## src/rtl/pipe_hazard_pkg.sv

```systemverilog
// Shared types for the pipeline hazard controller: the in-flight instruction
// record kept per stage and the "no forwarding" select value.
package pipe_hazard_pkg;

  // Widest register address the tracker can hold; narrower addresses are zero-extended.
  localparam int MAX_REG_ADDR_W = 8;
  localparam int FWD_REGFILE    = 0;

  typedef struct packed {
    logic                      valid;
    logic [MAX_REG_ADDR_W-1:0] rd;
    logic                      regwrite;
    logic                      is_load;
  } trk_entry_t;

endpackage

```

## src/rtl/src_fwd_match.sv

```systemverilog
// Priority match of one RF source register against the tracked stages,
// producing its forwarding select and a load-in-EX hit for interlocking.
module src_fwd_match
  import pipe_hazard_pkg::*;
#(
  parameter int NUM_STAGES = 3,
  parameter int SEL_W      = 2,
  parameter int ZERO_REG   = 31
) (
  input  logic [MAX_REG_ADDR_W-1:0]   src,
  input  logic                        src_used,
  input  trk_entry_t [NUM_STAGES-1:0] entries,
  output logic [SEL_W-1:0]            sel,
  output logic                        load_hit
);

  logic [NUM_STAGES-1:0] hit;

  always_comb begin
    for (int k = 0; k < NUM_STAGES; k++) begin
      hit[k] = src_used && (src != MAX_REG_ADDR_W'(ZERO_REG)) &&
               entries[k].valid && entries[k].regwrite && (entries[k].rd == src);
    end
  end

  // Walk from the oldest stage down so the youngest producer wins; a load
  // still in EX has no data yet and is left to the interlock instead.
  always_comb begin
    sel = SEL_W'(FWD_REGFILE);
    for (int k = NUM_STAGES - 1; k >= 0; k--) begin
      if (hit[k] && !(k == 0 && entries[k].is_load)) begin
        sel = SEL_W'(k + 1);
      end
    end
  end

  assign load_hit = hit[0] && entries[0].is_load;

endmodule

```

## src/rtl/pipe_hazard_ctrl.sv

```systemverilog
// Hazard unit for a short in-order pipeline: tracks in-flight destinations,
// drives forwarding selects, load-use interlock, branch squash and memory freeze.
module pipe_hazard_ctrl
  import pipe_hazard_pkg::*;
#(
  parameter int REG_ADDR_W = 5,
  parameter int NUM_STAGES = 3,
  parameter int DELAY_SLOT = 1,
  parameter int ZERO_REG   = 31
) (
  input  logic                              clk,
  input  logic                              reset,
  input  logic                              id_valid,
  input  logic [REG_ADDR_W-1:0]             id_rn,
  input  logic [REG_ADDR_W-1:0]             id_rm,
  input  logic                              id_rn_used,
  input  logic                              id_rm_used,
  input  logic [REG_ADDR_W-1:0]             id_rd,
  input  logic                              id_regwrite,
  input  logic                              id_is_load,
  input  logic                              id_br_taken,
  input  logic                              mem_busy,
  output logic                              stall_if,
  output logic                              bubble_ex,
  output logic                              flush_rf,
  output logic                              pipe_freeze,
  output logic [$clog2(NUM_STAGES+1)-1:0]   fwd_a_sel,
  output logic [$clog2(NUM_STAGES+1)-1:0]   fwd_b_sel,
  output logic [31:0]                       stall_cycles
);

  localparam int SEL_W = $clog2(NUM_STAGES + 1);

  trk_entry_t [NUM_STAGES-1:0] tracker;
  trk_entry_t                  new_entry;
  logic [SEL_W-1:0]            sel_a, sel_b;
  logic                        load_hit_a, load_hit_b;
  logic                        load_use;

  src_fwd_match #(.NUM_STAGES(NUM_STAGES), .SEL_W(SEL_W), .ZERO_REG(ZERO_REG)) u_match_a (
    .src      (MAX_REG_ADDR_W'(id_rn)),
    .src_used (id_rn_used),
    .entries  (tracker),
    .sel      (sel_a),
    .load_hit (load_hit_a)
  );

  src_fwd_match #(.NUM_STAGES(NUM_STAGES), .SEL_W(SEL_W), .ZERO_REG(ZERO_REG)) u_match_b (
    .src      (MAX_REG_ADDR_W'(id_rm)),
    .src_used (id_rm_used),
    .entries  (tracker),
    .sel      (sel_b),
    .load_hit (load_hit_b)
  );

  assign load_use = id_valid && (load_hit_a || load_hit_b);

  // Reset gates everything; a memory wait outranks the interlock and branches.
  always_comb begin
    stall_if    = 1'b0;
    bubble_ex   = 1'b0;
    flush_rf    = 1'b0;
    pipe_freeze = 1'b0;
    fwd_a_sel   = SEL_W'(FWD_REGFILE);
    fwd_b_sel   = SEL_W'(FWD_REGFILE);
    if (!reset) begin
      if (id_valid) begin
        fwd_a_sel = sel_a;
        fwd_b_sel = sel_b;
      end
      if (mem_busy) begin
        pipe_freeze = 1'b1;
        stall_if    = 1'b1;
      end else begin
        stall_if  = load_use;
        bubble_ex = load_use;
        flush_rf  = (DELAY_SLOT == 0) && id_valid && id_br_taken && !load_use;
      end
    end
  end

  always_comb begin
    new_entry = '0;
    if (id_valid && !bubble_ex) begin
      new_entry.valid    = 1'b1;
      new_entry.rd       = MAX_REG_ADDR_W'(id_rd);
      new_entry.regwrite = id_regwrite;
      new_entry.is_load  = id_is_load;
    end
  end

  always_ff @(posedge clk) begin
    if (reset) begin
      tracker <= '0;
    end else if (!mem_busy) begin
      for (int k = NUM_STAGES - 1; k > 0; k--) begin
        tracker[k] <= tracker[k-1];
      end
      tracker[0] <= new_entry;
    end
  end

  always_ff @(posedge clk) begin
    if (reset) begin
      stall_cycles <= 32'd0;
    end else if (stall_if && (stall_cycles != 32'hFFFF_FFFF)) begin
      stall_cycles <= stall_cycles + 32'd1;
    end
  end

endmodule

```

## config.mk

```make
export PLATFORM = asap7
export DESIGN_NAME = pipe_hazard_ctrl
export DESIGN_NICKNAME = d
export VERILOG_FILES = /design/src/rtl/pipe_hazard_pkg.sv /design/src/rtl/src_fwd_match.sv /design/src/rtl/pipe_hazard_ctrl.sv
export SDC_FILE = /design/constraint.sdc
export NUM_CORES = 1
export LEC_CHECK = 0
export ABC_CLOCK_PERIOD_IN_PS = 550
export BUFFER_PORTS_ARGS = -buffer_cell BUFx4_ASAP7_75t_R
export CELL_PAD_IN_SITES_DETAIL_PLACEMENT = 0
export CELL_PAD_IN_SITES_GLOBAL_PLACEMENT = 1
export CORE_ASPECT_RATIO = 1.5
export CORE_MARGIN = 1.5
export CORE_UTILIZATION = 48
export CORNER = BC
export DETAILED_ROUTE_END_ITERATION = 10
export GPL_TIMING_DRIVEN = 0
export PLACE_DENSITY_LB_ADDON = 0.1
export REMOVE_ABC_BUFFERS = 1
export SYNTH_ARGS = -nofsm -noshare
export SYNTH_HDL_FRONTEND = slang
export SYNTH_SLANG_ARGS = --single-unit
```

## constraint.sdc

```tcl
# times in ps, capacitances in fF
create_clock -name clk -period 550 [get_ports clk]
set_input_delay 55 -clock clk [delete_from_list [all_inputs] [get_ports clk]]
set_output_delay 55 -clock clk [all_outputs]
set_load 0.5 [all_outputs]
```

* Word-level counts from Yosys, hierarchy flattened
Index checks and enable logic that the tools add are counted.
Word-level totals: bits in registers 63, bits of input ports 24
Cells by class: equal/unequal tests 9, $add $sub $neg 1, multiplexer cells 17, reduce and logical (&&, ||, !) cells 30
Operator list (count):
- == test 8 x 5 -> 1 bit | 6
- adder 32 x 1 -> 32 bit, second input constant | 1
- != test 32 bit, second input constant | 1
- logical AND 1 bit | 27
- 2-to-1 mux 2 bit | 10
- 2-to-1 mux 11 bit | 1
- != test 5 bit, second input constant | 2
- 2-to-1 mux 1 bit | 6
- logical NOT 1 bit | 2
- logical OR 1 bit | 1

* Logic depth before layout (Yosys ltp)
Gate-level depths: netlist (run 1).
word-level depth 13, depth in mapped cells 10

* Cells and area by module
Synthesis (run 1) repeated with hierarchy kept, for this count alone.
Second synthesis, totals: cells, all modules 434, area total of the unflattened synthesis 54.456 um^2
Modules (own cells, without submodules):
- pipe_hazard_ctrl | area each 41.334 um^2, sequential area each 16.330 um^2, times used 1, cells an instance 332
- src_fwd_match | area each 6.561 um^2, sequential area each 0.000 um^2, times used 2, cells an instance 51

* Worst setup path after synthesis (run 1)
OpenSTA, ideal clock, no wires.
path type register to register, start reg stall_cycles[1], end reg stall_cycles[25], stages on the path, launching flop included 10, slack 289.0 ps, setup time 15.0 ps, clock period less this slack 261.0 ps, arrival time 246.0 ps, buffers on the path 2, required time 535.0 ps, path through DFFHQNx1 OR5x1 BUFx3 OR4x2 OR4x1 INVx1 AO21x2 BUFx6f OA21x2 OA21x2
On the way: word-level cells in the longest chain between the ends 2, elaborated cells between the ends (all ways) 3, those cells by class 1 x add/sub; 1 x eq/ne; 1 x reduce/logical
RTL lines:
- start, declared | RTL line pipe_hazard_ctrl.sv:29 | output logic [31:0] stall_cycles
- start signal, assigned | RTL line pipe_hazard_ctrl.sv:107 | stall_cycles <= stall_cycles + 32'd1;
- branches (longest 2 deep; another with adder 32 x 1 -> 32 bit)
Parallel ways; which one is timed is not known. A chain may end at the register's enable or synchronous reset.

* Final worst setup path (run 1)
start in reset, end out stall_if
On the way: word-level cells in the longest chain between the ends 1
RTL lines:
- start, declared | RTL line pipe_hazard_ctrl.sv:12 | input logic reset,
- 2-to-1 mux 1 bit | RTL line pipe_hazard_ctrl.sv:66 | if (!reset) begin
- end, declared | RTL line pipe_hazard_ctrl.sv:23 | output logic stall_if,
No other way between the ends.

==> flow_summary.toml, run 1 <==
[timing]
finalCritPeriodShare_pct = 62.8
max_slew_margin_pct = 33.2
hold_slack_ps = 25.6
setup_viol = 0
drv_slew = 0
fin_crit_ps = 345
rsz0062_at_grt = "false"
tns_ps = 0
worst_pin_slew_ps = 214
finalClockSkew_ps = 3.36
finalHoldViolations = 0
fmax_mhz = 2900

[cts]
cts_tree = "built"
cts_hold_buf = 0
numCtsBuffers = 5
clk_pin_slew_ps = 22
cts.path.max_buffers = 2
root_buffer = "BUFx4"
cts_resized = 0
cts.sinks = 54
postCtsSetupBuffers = 0
clk_latency_ps = 44
h-tree-depth = 2

[floorplan]
die_w_um = 11.0
initial_core_util_pct = 48.7
die_area_sq_um = 165
core_sq_um = 94.9
rows = 44
die_h_um = 15.0
io_pins = 64

[grt]
grt.total_usage_pct = 7.11
overflow = 0
grt_pass1_vias = 3293
grt_max_degree = 48
grt_first_pass_wirelength_um = 1540

[synth]
synth_area_sq_um = 46.2
yosysSeqAreaShare_pct = 34.1
synth.yosys.warnings = 1
syn_avg_cell_area_sq_um = 0.128
ys.flop_type = "DFFHQNx1"
yosysUniqueCellTypes = 34
ys_async_sr_fraction_pct = 0
ys_seq_elements = 54
syn_inst = 362

[setup_path]
path_max_fanout = 47
path_class = "in2out"
worst-endpoint-arrival_ps = 290
reg2reg_to = "stall_cycles[25]"
end_kind = "output port"
r2r_cells = 7
start_kind = "primary input"
reg2reg_slack_ps = 247
r2r_start = "stall_cycles[0]"
crit_required_ps = 495

[final_layout]
fin_util_pct = 56.8
drive_gt1_share_pct = 38.4
area_growth_pct = 16.6
final_cell_mix = "BUFx4, INVx1, DFFHQNx1"
num_antenna_cells = 0
fin_nets = 435
final_common_cell = "BUFx4"

[power_and_ir_drop]
p_per_area_mw_per_mm2 = 5000
irDropWorstVdd_mv = 1.64
p_leak_nw = 34.2
total_power_mw = 0.269

[placement]
io_buffers = 61
place_congestion = 0.551
place_hpwl_um = 757

[worst_hold_path]
whs_endpoint = "tracker[4]"
hold_start = "id_rd[2]"
hold_depth = 2
worstHoldPathType = "in2reg"

[flow_run]
maxCapViolations = 0

[detailed_routing]
via_per_inst = 6.72
vias = 3354
drt_pass1_iterations = 4
totalWireLength_um = 973
wire_per_inst_um = 1.95
drcViolationCount = 0
drtIter0Drc = 89
antenna_left = 0

[status]
outcome = "finished clean"
per-layer routing:
metal	wire, um	vias to the layer above	GRT usage [%]
M6	0	0	0
M1	-	1344	-
M5	34	0	2.38
M4	59	39	2.19
M7	0	-	0
M2	341	1817	12.9
M3	537	154	16.6
how the worst max path moves through the flow:
stage,from,to,cells after the start,slack (ps)
after global routing,reset,stall_if,7,191
after global placement,reset,stall_cycles[20],7,202
final,reset,stall_if,7,205
after CTS,reset,stall_if,7,206
after detailed placement,reset,stall_cycles[20],7,201
after floorplan,stall_cycles[0],stall_cycles[25],7,273
registers in the layout (all words and copies together) (netlist names):
signal        flops
tracker          22
stall_cycles     32
area by class of cell:
class | instances | area (sq um)
tie cells | 1 | 0.0437
inverters | 61 | 2.67
repair buffers | 61 | 6.23
multi-input cells | 227 | 26.0
clock buffers | 7 | 0.656
flip-flops and latches | 54 | 15.7
well taps | 88 | 2.57
fillers | 594 | 41.1
worst max-delay path, cell delays in order:
cell and delay, ps:
BUFx4 25, INVx1 96, AND3x1 35, OAI21x1 17, AND2x2 24, INVx1 9, BUFx4 18
per-stage QoR:
step | cell area [sq um] | setup slack [ps] | cells
final | 53.9 | 205 | 499
after global routing | 53.9 | 191 | 499
after CTS | 53.9 | 206 | 499
after detailed placement | 53.2 | 201 | 492
after global placement | 53.2 | 202 | 492
after floorplan | 44.4 | 273 | 343
power by group:
group / total, mW / leakage (nW) / switching (mW) / internal, mW
registers: 0.156 / 8.85 / 0.00489 / 0.151
logic: 0.0412 / 24.9 / 0.0166 / 0.0246
clock network: 0.0723 / 0.468 / 0.0455 / 0.0267
cell usage after synthesis, drive strengths merged (4+ instances only):
master | number | area [sq um]
AND2 | 10 | 0.875
AND3 | 12 | 1.05
AND5 | 4 | 0.467
AO21 | 8 | 0.714
AO32 | 8 | 0.933
AOI21 | 4 | 0.467
BUF | 19 | 1.76
DFFHQN | 54 | 15.7
INV | 61 | 2.67
NAND2 | 19 | 1.66
NOR2 | 11 | 0.962
NOR3 | 4 | 0.642
OA21 | 8 | 0.816
OA211 | 25 | 2.92
OAI21 | 13 | 1.52
OR2 | 6 | 0.525
OR3 | 24 | 2.11
OR4 | 15 | 1.55
OR5 | 9 | 1.05
XNOR2 | 24 | 3.85
XOR2 | 10 | 1.60
cell families (layout without fill, tap and decap cells):
group | count (synthesis) | in the layout | synth area share (%)
xor+xnor | 34 | 34 | 11.8
simple gates | 117 | 117 | 24.2
compound gates | 76 | 76 | 20.2
flops | 54 | 54 | 34.1
buf+inv | 80 | 129 | 9.59
other cells | 1 | 1 | 0.0947
Power figures use the tool's default switching activity.
==> inputs of run 2 (changes only) <==
--- a/config.mk
+++ b/config.mk
@@ -5,13 +5,14 @@
 export SDC_FILE = /design/constraint.sdc
 export NUM_CORES = 1
 export LEC_CHECK = 0
-export ABC_CLOCK_PERIOD_IN_PS = 550
+export ABC_AREA = 1
+export ABC_CLOCK_PERIOD_IN_PS = 309
 export BUFFER_PORTS_ARGS = -buffer_cell BUFx4_ASAP7_75t_R
 export CELL_PAD_IN_SITES_DETAIL_PLACEMENT = 0
 export CELL_PAD_IN_SITES_GLOBAL_PLACEMENT = 1
 export CORE_ASPECT_RATIO = 1.5
 export CORE_MARGIN = 1.5
-export CORE_UTILIZATION = 48
+export CORE_UTILIZATION = 41
 export CORNER = BC
 export DETAILED_ROUTE_END_ITERATION = 10
 export GPL_TIMING_DRIVEN = 0
==> constraint.sdc (replaced) <==
# times in ps, capacitances in fF
create_clock -name clk -period 309 [get_ports clk]
set_input_delay 30.9 -clock clk [delete_from_list [all_inputs] [get_ports clk]]
set_output_delay 30.9 -clock clk [all_outputs]
set_load 0.5 [all_outputs]
==> run 2 against run 1 <==
  * Sequential power is 75% higher
  * Clock skew is 0.20 ps lower
  * Register-to-register slack worse by 220 ps
  * Combinational power is 110% higher
  * Global-route usage is 0.36 points lower
  * Clock power is 88% higher
==> flow_summary.toml, run 2 <==
[final_layout]
drive_gt1_share_pct = 29.9
reg_top3 = "stall_cycles (32), tracker (22)"
multi_input_area_sq_um = 37.1
final_cell_mix = "INVx1, NAND2x1, BUFx4"
largest_register_ffs = 32
instances_no_fill = 658
regArea_sq_um = 15.8
largest_register = "stall_cycles"
final_common_cell = "INVx1"
fin_nets = 576
area_growth_pct = 15.8
num_antenna_cells = 0
nFillCells = 808

[detailed_routing]
totalWireLength_um = 1240
drcViolationCount = 0
drtIter0Drc = 24
drt_pass1_iterations = 4
antenna_left = 0
wl_m2_um = 456
wl_m3_um = 695
via_per_inst = 6.07
vias = 3995
wire_per_inst_um = 1.89
dr_wl_m4_um = 63

[synth]
synth_area_sq_um = 58.9
ys_seq_elements = 54
yosysSeqAreaShare_pct = 26.7
yosys-top-cells-area = "DFFHQNx1, NAND2x1, NOR2x1"
yosys-top-cells-count = "INVx1, NAND2x1, NOR2x1"
synth_most_common_cell = "INVx1"
synth.top_cell.area_share_pct = 26.7
ys_async_sr_fraction_pct = 0
syn_avg_cell_area_sq_um = 0.120
syn_inst = 492
ys.flop_type = "DFFHQNx1"
synth.yosys.warnings = 1
post-synth-top-area-cell = "DFFHQNx1"
yosysUniqueCellTypes = 36

[power_and_ir_drop]
irDropWorstVdd_mv = 2.67
p_per_area_mw_per_mm2 = 7250
total_power_mw = 0.495
p_leak_nw = 41.9

[grt]
grt_first_pass_wirelength_um = 1990
grt_max_degree = 21
grt_pass1_vias = 3957
overflow = 0
grt.total_usage_pct = 6.75

[timing]
fmax_mhz = 3560
max_slew_margin_pct = 60.1
finalCritPeriodShare_pct = 90.9
worst_pin_slew_ps = 128
drv_slew = 0
rsz0062_at_grt = "false"
fin_crit_ps = 281
finalClockSkew_ps = 3.16
finalHoldViolations = 0
setup_viol = 0

[placement]
place_hpwl_um = 988
dp.cells = 644
io_buffers = 61
place_congestion = 0.548

[worst_hold_path]
hold_depth = 3
whs_endpoint = "tracker[1]"
hold_start = "id_regwrite"
worstHoldPathType = "in2reg"

[floorplan]
die_h_um = 17.7
core_sq_um = 140
die_w_um = 12.8
rows = 53
io_pins = 64
initial_core_util_pct = 42.1
die_area_sq_um = 226

[cts]
root_buffer = "BUFx4"
h-tree-depth = 2
numCtsBuffers = 5
cts.sinks = 54
clk_pin_slew_ps = 22
cts.path.max_buffers = 2
clk_latency_ps = 45
cts_tree = "built"

[setup_path]
start_kind = "flop"
worst-endpoint-arrival_ps = 250
r2r_start = "stall_cycles[3]"
reg2reg_to = "stall_cycles[6]"
path_max_fanout = 7
path_class = "reg2out"
reg2reg_slack_ps = 30
crit_required_ps = 278
r2r_cells = 9
end_kind = "output port"

[flow_run]
maxCapViolations = 0

[status]
outcome = "finished clean"
[run 2: cell count changes in the layout (fill, tap and decap cells not counted), sizes merged, moves of 8 or more]
cell / change
OR5: -9
NAND3: +16
AO32: -8
INV: +38
OR4: -12
NOR2: +52
OR3: -23
OAI21: +10
AOI21: +27
NAND2: +55
XNOR2: -16
AO22: +13
XOR2: +20
OA211: -23
[run 2: per-layer routing]
| metal | vias to the layer above | track usage [%] | part of all wire [%] |
|---|---|---|---|
| M7 | - | 0 | 0 |
| M6 | 0 | 0 | 0 |
| M5 | 0 | 1.74 | 2.4 |
| M4 | 29 | 1.59 | 5.1 |
| M3 | 133 | 15.9 | 56 |
| M2 | 2188 | 13.0 | 37 |
| M1 | 1645 | - | - |
[run 2: worst max path at each step]
stage | startpoint | endpoint | slack [ps] | cells past startpoint
global route | stall_cycles[0] | stall_cycles[6] | 15 | 9
finish | tracker[2] | stall_if | 28 | 9
floorplan | stall_cycles[0] | stall_cycles[11] | 25 | 9
CTS | tracker[5] | stall_if | 4 | 8
global placement | reset | stall_cycles[27] | -57 | 7
detailed placement | reset | stall_cycles[28] | -34 | 9
[run 2: power breakdown]
group	total [mW]	switching, mW	internal, mW
clock	0.136	0.0867	0.0489
sequential	0.273	0.00613	0.267
combinational	0.0865	0.0464	0.0401
total	0.495	0.139	0.356
[run 2: critical path, stage by stage, from the launching register on]
cell and delay [ps]:
DFFHQNx2 59, XNOR2x2 33, INVx1 8, NAND2x1 7
NOR2x1 11, NAND3x1 9, AOI21x1 25, NOR2x2 17
INVx1 13, BUFx4 20
[run 2: final cells by class]
class	count	area share, %
clock buffers	6	0.918
clock inverters	1	0.107
inverters	98	6.60
multi-input cells	323	54.3
flip-flops and latches	54	23.1
well taps	106	4.53
tie cells	1	0.0641
repair buffers	69	10.3
[run 2: cell families after synthesis]
| family | count (synthesis) | synth area share (%) |
|---|---|---|
| AO/OA/AOI/OAI | 85 | 17.6 |
| XOR/XNOR | 38 | 10.3 |
| buffers and inverters | 115 | 10.6 |
| flip-flops | 54 | 26.7 |
| other | 1 | 0.0742 |
| AND/OR/NAND/NOR | 199 | 34.7 |
[run 2: through the flow]
step                area (sq um)  TNS, ps  worst slack (ps)  util (%)  hold slack, ps
floorplan                   57.2        0              25.4         -            25.6
global placement            66.5    -1381             -57.3      47.6            37.9
detailed placement          66.9     -539             -34.0      47.8            38.8
CTS                         67.9        0              4.16      48.6          0.0499
global route                68.3        0              15.2      48.8           0.154
finish                      68.3        0              28.3      48.8            1.22
[run 2: what timing repair did]
item,in CTS,in global routing
pin swaps,0,1
hold buffers,2,1
gates cloned,1,0
resized for setup,3,0
setup buffers,0,3
hold endpoints to repair,2,1
endpoints found under the setup margin,25,9
==> inputs of run 3 (changes only) <==
--- a/config.mk
+++ b/config.mk
@@ -7,7 +7,7 @@
 export LEC_CHECK = 0
 export ABC_AREA = 1
 export ABC_CLOCK_PERIOD_IN_PS = 309
-export BUFFER_PORTS_ARGS = -buffer_cell BUFx4_ASAP7_75t_R
+export BUFFER_PORTS_ARGS = -buffer_cell BUFx2_ASAP7_75t_R
 export CELL_PAD_IN_SITES_DETAIL_PLACEMENT = 0
 export CELL_PAD_IN_SITES_GLOBAL_PLACEMENT = 1
 export CORE_ASPECT_RATIO = 1.5
==> run 3 against run 2 <==
  * Die area unchanged
  * Highest routed layer unchanged
  * Critical path type unchanged
  * Count of clock-buffer cells in the layout shrank 1
  * Maximum frequency decreased by 12%
  * Critical path depth decreased by 1
  * Final area shrank 2.2%
  * Setup slack got worse by 40 ps
  * The flow now finishes with violations (negative setup slack)
  * First-iteration DRC count increased by 46%
  * Flip-flop and latch count unchanged
==> flow_summary.toml, run 3 (same netlist as run 2, synthesis figures left out) <==
[grt]
grt_first_pass_wirelength_um = 1930
grt.total_usage_pct = 6.55
grt_pass1_vias = 3910
overflow = 0
grt_max_degree = 25

[power_and_ir_drop]
p_sw_mw = 0.150
p_comb_share_pct = 16.2
pwr-share-seq_pct = 54.7
power_frac_clock_pct = 29.2
irDropWorstVdd_mv = 3.10
p_per_area_mw_per_mm2 = 7480
switching_share_pct = 30.1
internal-power_mw = 0.349
p_leak_nw = 39.6

[setup_path]
path_delay_family = "simple AND/OR/NAND/NOR gates"
critPathMostFrequentCell = "NOR2x1"
end_kind = "output port"
max_stage_delay_ps = 63
path_max_fanout = 11
cp_num_buf_inv = 2
slowest_stage = "DFFHQNx1"
path_class = "reg2out"
crit_required_ps = 278
start_kind = "flop"
worst-endpoint-arrival_ps = 290
worstPathCellList = "XOR2x2, NAND2x1, NOR2x1, NAND3x1, AOI21x1, NOR2x1, INVx1, BUFx2"

[floorplan]
core_sq_um = 140
die_h_um = 17.7
io_pins = 64
rows = 53
die_w_um = 12.8
initial_core_util_pct = 42.1
die_area_sq_um = 226

[detailed_routing]
drcViolationCount = 0
antenna_left = 0
vias = 3926
drt_pass1_iterations = 2
wire_per_inst_um = 1.81
totalWireLength_um = 1200
drtIter0Drc = 35
via_per_inst = 5.96

[timing]
fin_ws_ps = -11.5
fin_crit_ps = 320
setup_viol = 16
finalClockSkew_ps = 3.34
fmax_mhz = 3120
drv_slew = 0
tns_ps = -75.3
finalHoldViolations = 0
max_slew_margin_pct = 30.4
rsz0062_at_grt = "true"
worst_pin_slew_ps = 223
finalCritPeriodShare_pct = 104

[placement]
post_dp_cell_area_sq_um = 65.1
io_buffers = 61
place_congestion = 0.546
place_hpwl_um = 979
dp.cells = 644

[final_layout]
final_cell_mix = "INVx1, NAND2x1, BUFx2"
instances_no_fill = 659
drive_gt1_share_pct = 30.2
largest_register_ffs = 32
largest_register = "stall_cycles"
final_cell_area_sq_um = 66.7
num_antenna_cells = 0
reg_top3 = "stall_cycles (32), tracker (22)"
fin_nets = 576
final_common_cell = "INVx1"
area_growth_pct = 13.2

[cts]
clk_pin_slew_ps = 25
numCtsBuffers = 5
h-tree-depth = 2
clk_latency_ps = 46
root_buffer = "BUFx4"
cts.sinks = 54
cts_tree = "built"
cts.path.max_buffers = 2

[worst_hold_path]
worstHoldPathType = "in2reg"

[status]
outcome = "complete, but fails checks"
violations = "negative setup slack"

[flow_run]
maxCapViolations = 0
-- run 3: cell count changes in the layout (fill, tap and decap cells not counted), sizes merged --
cell,delta
CKINVDC,+1
OAI21,-1
INV,+1
-- run 3: final cells by class --
type,instances,area (sq um)
Clock buffer,5,0.510
Clock inverter,3,0.496
Fill cell,807,73.1
Inverter,98,4.53
Multi-Input combinational cell,322,37.0
Sequential cell,54,15.8
Tap cell,106,3.09
Tie cell,1,0.0437
Timing Repair Buffer,70,5.31
-- run 3: worst paths after layout --
check	startpoint	endpoint	slack, ps	depth (start not counted)
worst max-delay path	tracker[5]	stall_if	-11	8
worst max register to register	stall_cycles[0]	stall_cycles[29]	-7	9
worst min register to register	tracker[10]	tracker[10]	40	1
worst min-delay path	id_rd[0]	tracker[2]	5	4
-- run 3: power groups by stage --
stage / clock (mW) / sequential, mW / combinational [mW]
global placement: 0 / 0.284 / 0.0775
floorplan: 0 / 0.283 / 0.0556
global route: 0.156 / 0.273 / 0.0847
finish: 0.146 / 0.273 / 0.0806
CTS: 0.149 / 0.273 / 0.0815
detailed placement: 0 / 0.284 / 0.0795
-- run 3: per-stage QoR --
step | setup slack [ps] | total power [mW] | hold WS [ps] | util (%)
finish | -11.5 | 0.499 | 5.03 | 47.7
floorplan | 25.4 | 0.338 | 25.6 | -
detailed placement | -57.4 | 0.363 | 39.1 | 46.5
global placement | -84.5 | 0.361 | 38.0 | 46.3
CTS | -13.2 | 0.503 | 4.11 | 47.7
global route | -26.2 | 0.514 | 2.93 | 47.7
-- run 3: layer usage --
metal	GRT usage [%]	up-vias	wire (um)
M5	1.45	0	27
M6	0	0	0
M2	12.7	2129	437
M7	0	-	0
M1	-	1644	-
M3	15.4	124	665
M4	1.68	29	64
-- run 3: tightest hold or removal path, cell delays in order --
cell and delay (ps):
BUFx2 10, BUFx2 12, INVx1 6, OAI22x1 6
-- run 3: repair_timing --
item | 4_1_cts | 5_1_grt
pin swaps | 1 | 2
setup buffers | 0 | 0
hold buffers | 7 | 0
hold endpoints to repair | 7 | 0
resized for setup | 3 | 2
setup endpoints to repair | 26 | 26
